### src/rtl/regfile_scan_pkg.sv
// Register-file scanner FSM states and the register-file geometry shared with the top level.
package regfile_scan_pkg;

   localparam int REG_ADD_WIDTH  = 5;
   localparam int REG_DATA_WIDTH = 32;

   typedef enum logic [1:0] {
      IDLE    = 2'd0,
      ISSUE   = 2'd1,
      CAPTURE = 2'd2,
      SEND    = 2'd3
   } scan_state_t;

endpackage

### src/rtl/regfile_scanner.sv
// Dumps x0..x(2**ADD_WIDTH-1) through one registered read port as {idx, value} over valid/ready.
// Latency: 3 cycles per entry minimum; an entry is held in SEND until out_ready, then done pulses after the last.
module regfile_scanner
   import regfile_scan_pkg::*;
#(
   parameter int ADD_WIDTH  = REG_ADD_WIDTH,
   parameter int DATA_WIDTH = REG_DATA_WIDTH
) (
   input  logic                  clk,
   input  logic                  rst,
   input  logic                  start,
   input  logic                  abort,
   output logic [ADD_WIDTH-1:0]  rd_addr,
   input  logic [DATA_WIDTH-1:0] rd_data,
   output logic                  out_valid,
   input  logic                  out_ready,
   output logic [ADD_WIDTH-1:0]  out_idx,
   output logic [DATA_WIDTH-1:0] out_data,
   output logic                  busy,
   output logic                  done
);

   localparam logic [ADD_WIDTH-1:0] LAST_IDX = '1;

   scan_state_t          state;
   scan_state_t          state_next;
   logic [ADD_WIDTH-1:0] idx;
   logic                 handshake;
   logic                 last;

   assign handshake = out_valid && out_ready;
   assign last      = (idx == LAST_IDX);

   always_ff @(posedge clk) begin
      if (rst) begin
         state <= IDLE;
      end else begin
         state <= state_next;
      end
   end

   always_comb begin
      state_next = state;
      unique case (state)
         IDLE:    if (start) state_next = ISSUE;
         ISSUE:   state_next = CAPTURE;
         CAPTURE: state_next = SEND;
         SEND:    if (handshake) state_next = last ? IDLE : ISSUE;
         default: state_next = IDLE;
      endcase
      // Abort only matters once a scan is running; in IDLE a concurrent start wins.
      if (abort && (state != IDLE)) begin
         state_next = IDLE;
      end
   end

   // All outputs derive from registers, so out_ready never reaches an output combinationally.
   always_comb begin
      busy      = (state != IDLE);
      out_valid = (state == SEND);
      rd_addr   = idx;
   end

   always_ff @(posedge clk) begin
      if (rst) begin
         idx      <= '0;
         out_idx  <= '0;
         out_data <= '0;
         done     <= 1'b0;
      end else begin
         done <= 1'b0;
         unique case (state)
            IDLE: begin
               if (start) idx <= '0;
            end
            CAPTURE: begin
               out_idx  <= idx;
               // The register file does not drive a fresh value for x0, so force it here.
               out_data <= (idx == '0) ? '0 : rd_data;
            end
            SEND: begin
               if (handshake && !abort) begin
                  if (last) begin
                     done <= 1'b1;
                  end else begin
                     idx <= idx + 1'b1;
                  end
               end
            end
            default: ;
         endcase
      end
   end

endmodule

### config.mk
export PLATFORM = asap7
export DESIGN_NAME = regfile_scanner
export DESIGN_NICKNAME = d
export VERILOG_FILES = /design/src/rtl/regfile_scan_pkg.sv /design/src/rtl/regfile_scanner.sv
export SDC_FILE = /design/constraint.sdc
export NUM_CORES = 1
export LEC_CHECK = 0
export BUFFER_PORTS_ARGS = -buffer_cell BUFx4_ASAP7_75t_R
export CAP_MARGIN = 10
export CORE_MARGIN = 1
export CORE_UTILIZATION = 54
export CORNER = BC
export CTS_CLUSTER_SIZE = 12
export DETAILED_ROUTE_END_ITERATION = 8
export PLACE_DENSITY_LB_ADDON = 0.3
export SYNTH_ARGS = -nofsm -noshare
export SYNTH_HDL_FRONTEND = slang
export SYNTH_SLANG_ARGS = --single-unit
### constraint.sdc
# times in ps, capacitances in fF
create_clock -name clk -period 285 [get_ports clk]
set_input_delay 57 -clock clk [delete_from_list [all_inputs] [get_ports clk]]
set_output_delay 57 -clock clk [all_outputs]
set_load 10 [all_outputs]
==> metrics.md <==
| Metric | Value |
|---|---|
| Critical Path Source | `state[0]$_SDFFE_PP0P_` |
| Worst skew pair latency | `between 30 and 40 ps` |
| Peak supply drop | `2600 µV` |
| All-Layer GR Usage | `between 7 and 8%` |
| Avg Cell Area, Syn | `0.132 µm²` |
| Nets | `between 300 and 400` |
| Syn Nets | `about 260` |
| Register area share after synthesis | `45.5%` |
| Crit. End Element | `output port` |
| Total Power | `between 0.4 and 0.5 mW` |
| Sink Count | `45` |
| Die Height | `9.31 µm` |
| # IOs | `between 80 and 90` |
| Antenna viol nets, final | `0` |
| Worst reg2reg startpoint | `state[0]$_SDFFE_PP0P_` |
| Area Overhead vs Synth | `33.4%` |
| Post-DP HPWL | `419 µm` |
| Total of warnings raised by yosys | `1` |
| Synth top area share | `between 40% and 50%` |
| Antenna Cells | `0` |
| RSZ-0062 raised after global routing | `no` |
| Max Clock Skew | `between 3 and 4 ps` |
| Core area | `between 50 and 60 µm²` |
| Average via count per standard cell | `between 6 and 7` |
| Max cap viols | `0` |
| Pwr dens | `between 10000 and 15000 mW/mm²` |
| CTS tree | `done` |
| # setup viols final | `0` |
| Vias in the first global route | `between 2000 and 2500` |
| Mapped Area | `28.9 µm²` |
| Critical Path Start Type | `flop` |
| WL/cell | `1.59 µm` |
| DR pass1 iterations | `3` |
| Input/output buffers | `~80` |
| Fin Setup TNS | `0 ps` |
| End of the worst register-to-register path | `out_data[12]$_SDFFE_PP0P_` |
| CTS max path bufs | `2` |
| DRT iter0 DRCs | `28` |
| Routed WL | `around 550 µm` |
| Setup bufs post-CTS | `0` |
| Ys flop type | `DFFHQNx1` |
| Min Clock Period, post-route | `228 ps` |
| Worst-Margin Slew | `between 60 and 70 ps` |
| Residual DRC count | `0` |
| Cts hold-fix bufs | `0` |
| Clock transition at path regs | `between 20 and 30 ps` |
| Maximum level of the CTS H-tree | `2` |
| CP required | `roughly 230 ps` |
| Layout cell share with drive strength beyond 1 | `between 50% and 60%` |
| Overflow after GRT | `0` |
| Hold Vio Cnt, Final | `0` |
| Root Driver | `BUFx2` |
| Yosys cell types | `26` |
| Routability Congestion | `roughly 0.5` |
| Most frequent cell after synthesis | `INVx1` |
| Final period utilization | `~80%` |
| Worst reg2reg path depth | `4` |
| Synth top area cells | `DFFHQNx1 45%, AO22x1 10%, INVx1 7.4%, AND2x2 7.3%, AND2x4 5.1%` |
| Worst R2R Setup Slack | `approximately 95 ps` |
| Top post-synthesis cells by count | `49 x INVx1, 45 x DFFHQNx1, 24 x AND2x2, 22 x AO22x1` |
| Via count | `between 2000 and 2500` |
| Resized Gates After CTS | `0` |
| Die X | `~9.3 µm` |
| Critical path destination | `busy` |
| Area leader, netlist | `DFFHQNx1` |
| WS Path Type | `reg2out` |
| Flops & latches, synth | `between 40 and 50` |
| Die area | `86.7 µm²` |
| Pins over their slew limit | `0` |
| Max Fclk | `roughly 4400 MHz` |
| Post-synth ARST share | `0%` |
| Num CTS Buffers | `5` |
| Initial Util | `between 50% and 60%` |
| Relative slew slack | `between 70% and 80%` |
| Pin count of the biggest net entering global routing | `34` |
| Path category of the worst min-delay check | `in2reg` |
| Run status | `complete, no violations` |
| FP Rows | `26` |
| Cells after synthesis | `218` |
| Critical path arrival | `171 ps` |
| Worst-path maximum fanout | `8` |
| Leak Pwr | `roughly 26 nW` |
| Global-route wire length before repair | `between 800 and 900 µm` |
[sequential cells by signal, summed over array words and instances (netlist names)]
| signal | flops |
|---|---|
| out_data | 32 |
| state | 2 |
| rd_addr | 5 |
| done | 1 |
| out_idx | 5 |
[critical path, stage by stage, from the launching register on]
cell and delay [ps]:
DFFHQNx1 65, NAND2x1 32, BUFx4 33
[through the flow]
stage / worst slack [ps] / cells / hold WS, ps / cell area (µm²) / utilization, %
after floorplan: 117 / 218 / 49.9 / 28.9 / -
after global placement: 95.4 / 342 / 51.6 / 37.9 / 74.6
after detailed placement: 94.8 / 342 / 51.7 / 37.9 / 74.6
after CTS: 55.9 / 348 / 32.7 / 38.5 / 75.8
after global routing: 50.0 / 348 / 31.4 / 38.5 / 75.8
final: 56.9 / 348 / 33.7 / 38.5 / 75.8
[report_power, final]
part	internal [mW]	switching, mW	total, mW
sequential	0.239	0.00215	0.241
combinational	0.0239	0.0226	0.0465
clock	0.0477	0.0706	0.118
[cell families (layout without fill, tap and decap cells)]
kind of cell | after synthesis | in the layout | share of synthesized area, %
buffers and inverters | 63 | 141 | 11.4
AND/OR/NAND/NOR | 59 | 59 | 20.9
AO/OA/AOI/OAI | 51 | 51 | 22.2
flip-flops | 45 | 45 | 45.5
[worst min-delay path by stage]
stage	to	startpoint	slack, ps	depth (start not counted)
after floorplan	rd_addr[4]$_SDFFE_PP0P_	rd_addr[4]$_SDFFE_PP0P_	50	2
after global placement	out_idx[3]$_SDFFE_PP0P_	out_idx[3]$_SDFFE_PP0P_	52	2
after detailed placement	out_idx[2]$_SDFFE_PP0P_	out_idx[2]$_SDFFE_PP0P_	52	2
after CTS	done$_SDFF_PP0_	out_ready	33	2
after global routing	done$_SDFF_PP0_	out_ready	31	2
final	done$_SDFF_PP0_	out_ready	34	2
[layer usage]
metal	vias to the layer above	wire length [µm]	GRT usage (%)
M2	1076	216	17.7
M3	144	248	14.5
M1	865	-	-
M4	46	56	3.70
M6	0	0	0
M5	0	32	3.38
M7	-	0	0
[area by class of cell]
type,instances,area (µm²)
Sequential cell,45,13.1
Multi-Input combinational cell,110,12.4
Fill cell,258,12.3
Timing Repair Buffer,85,8.62
Inverter,50,2.20
Tap cell,52,1.52
Clock buffer,6,0.598
[layout by cell type (no fill, tap or decap)]
cell	count
AND2x2	24
AND2x4	10
AND3x1	3
AND4x1	4
AND4x2	1
AO21x1	5
AO21x2	1
AO22x1	22
AO22x2	10
AO32x1	1
AOI211x1	1
BUFx12	1
BUFx2	5
BUFx3	4
BUFx4	81
DFFHQNx1	45
INVx1	49
INVx2	1
NAND2x1	4
NOR2x1	3
NOR2x2	1
NOR3x1	1
OA211x2	7
OA21x2	3
OAI21x1	1
OR3x1	6
OR5x1	2
(Power assumes the default switching activity.)
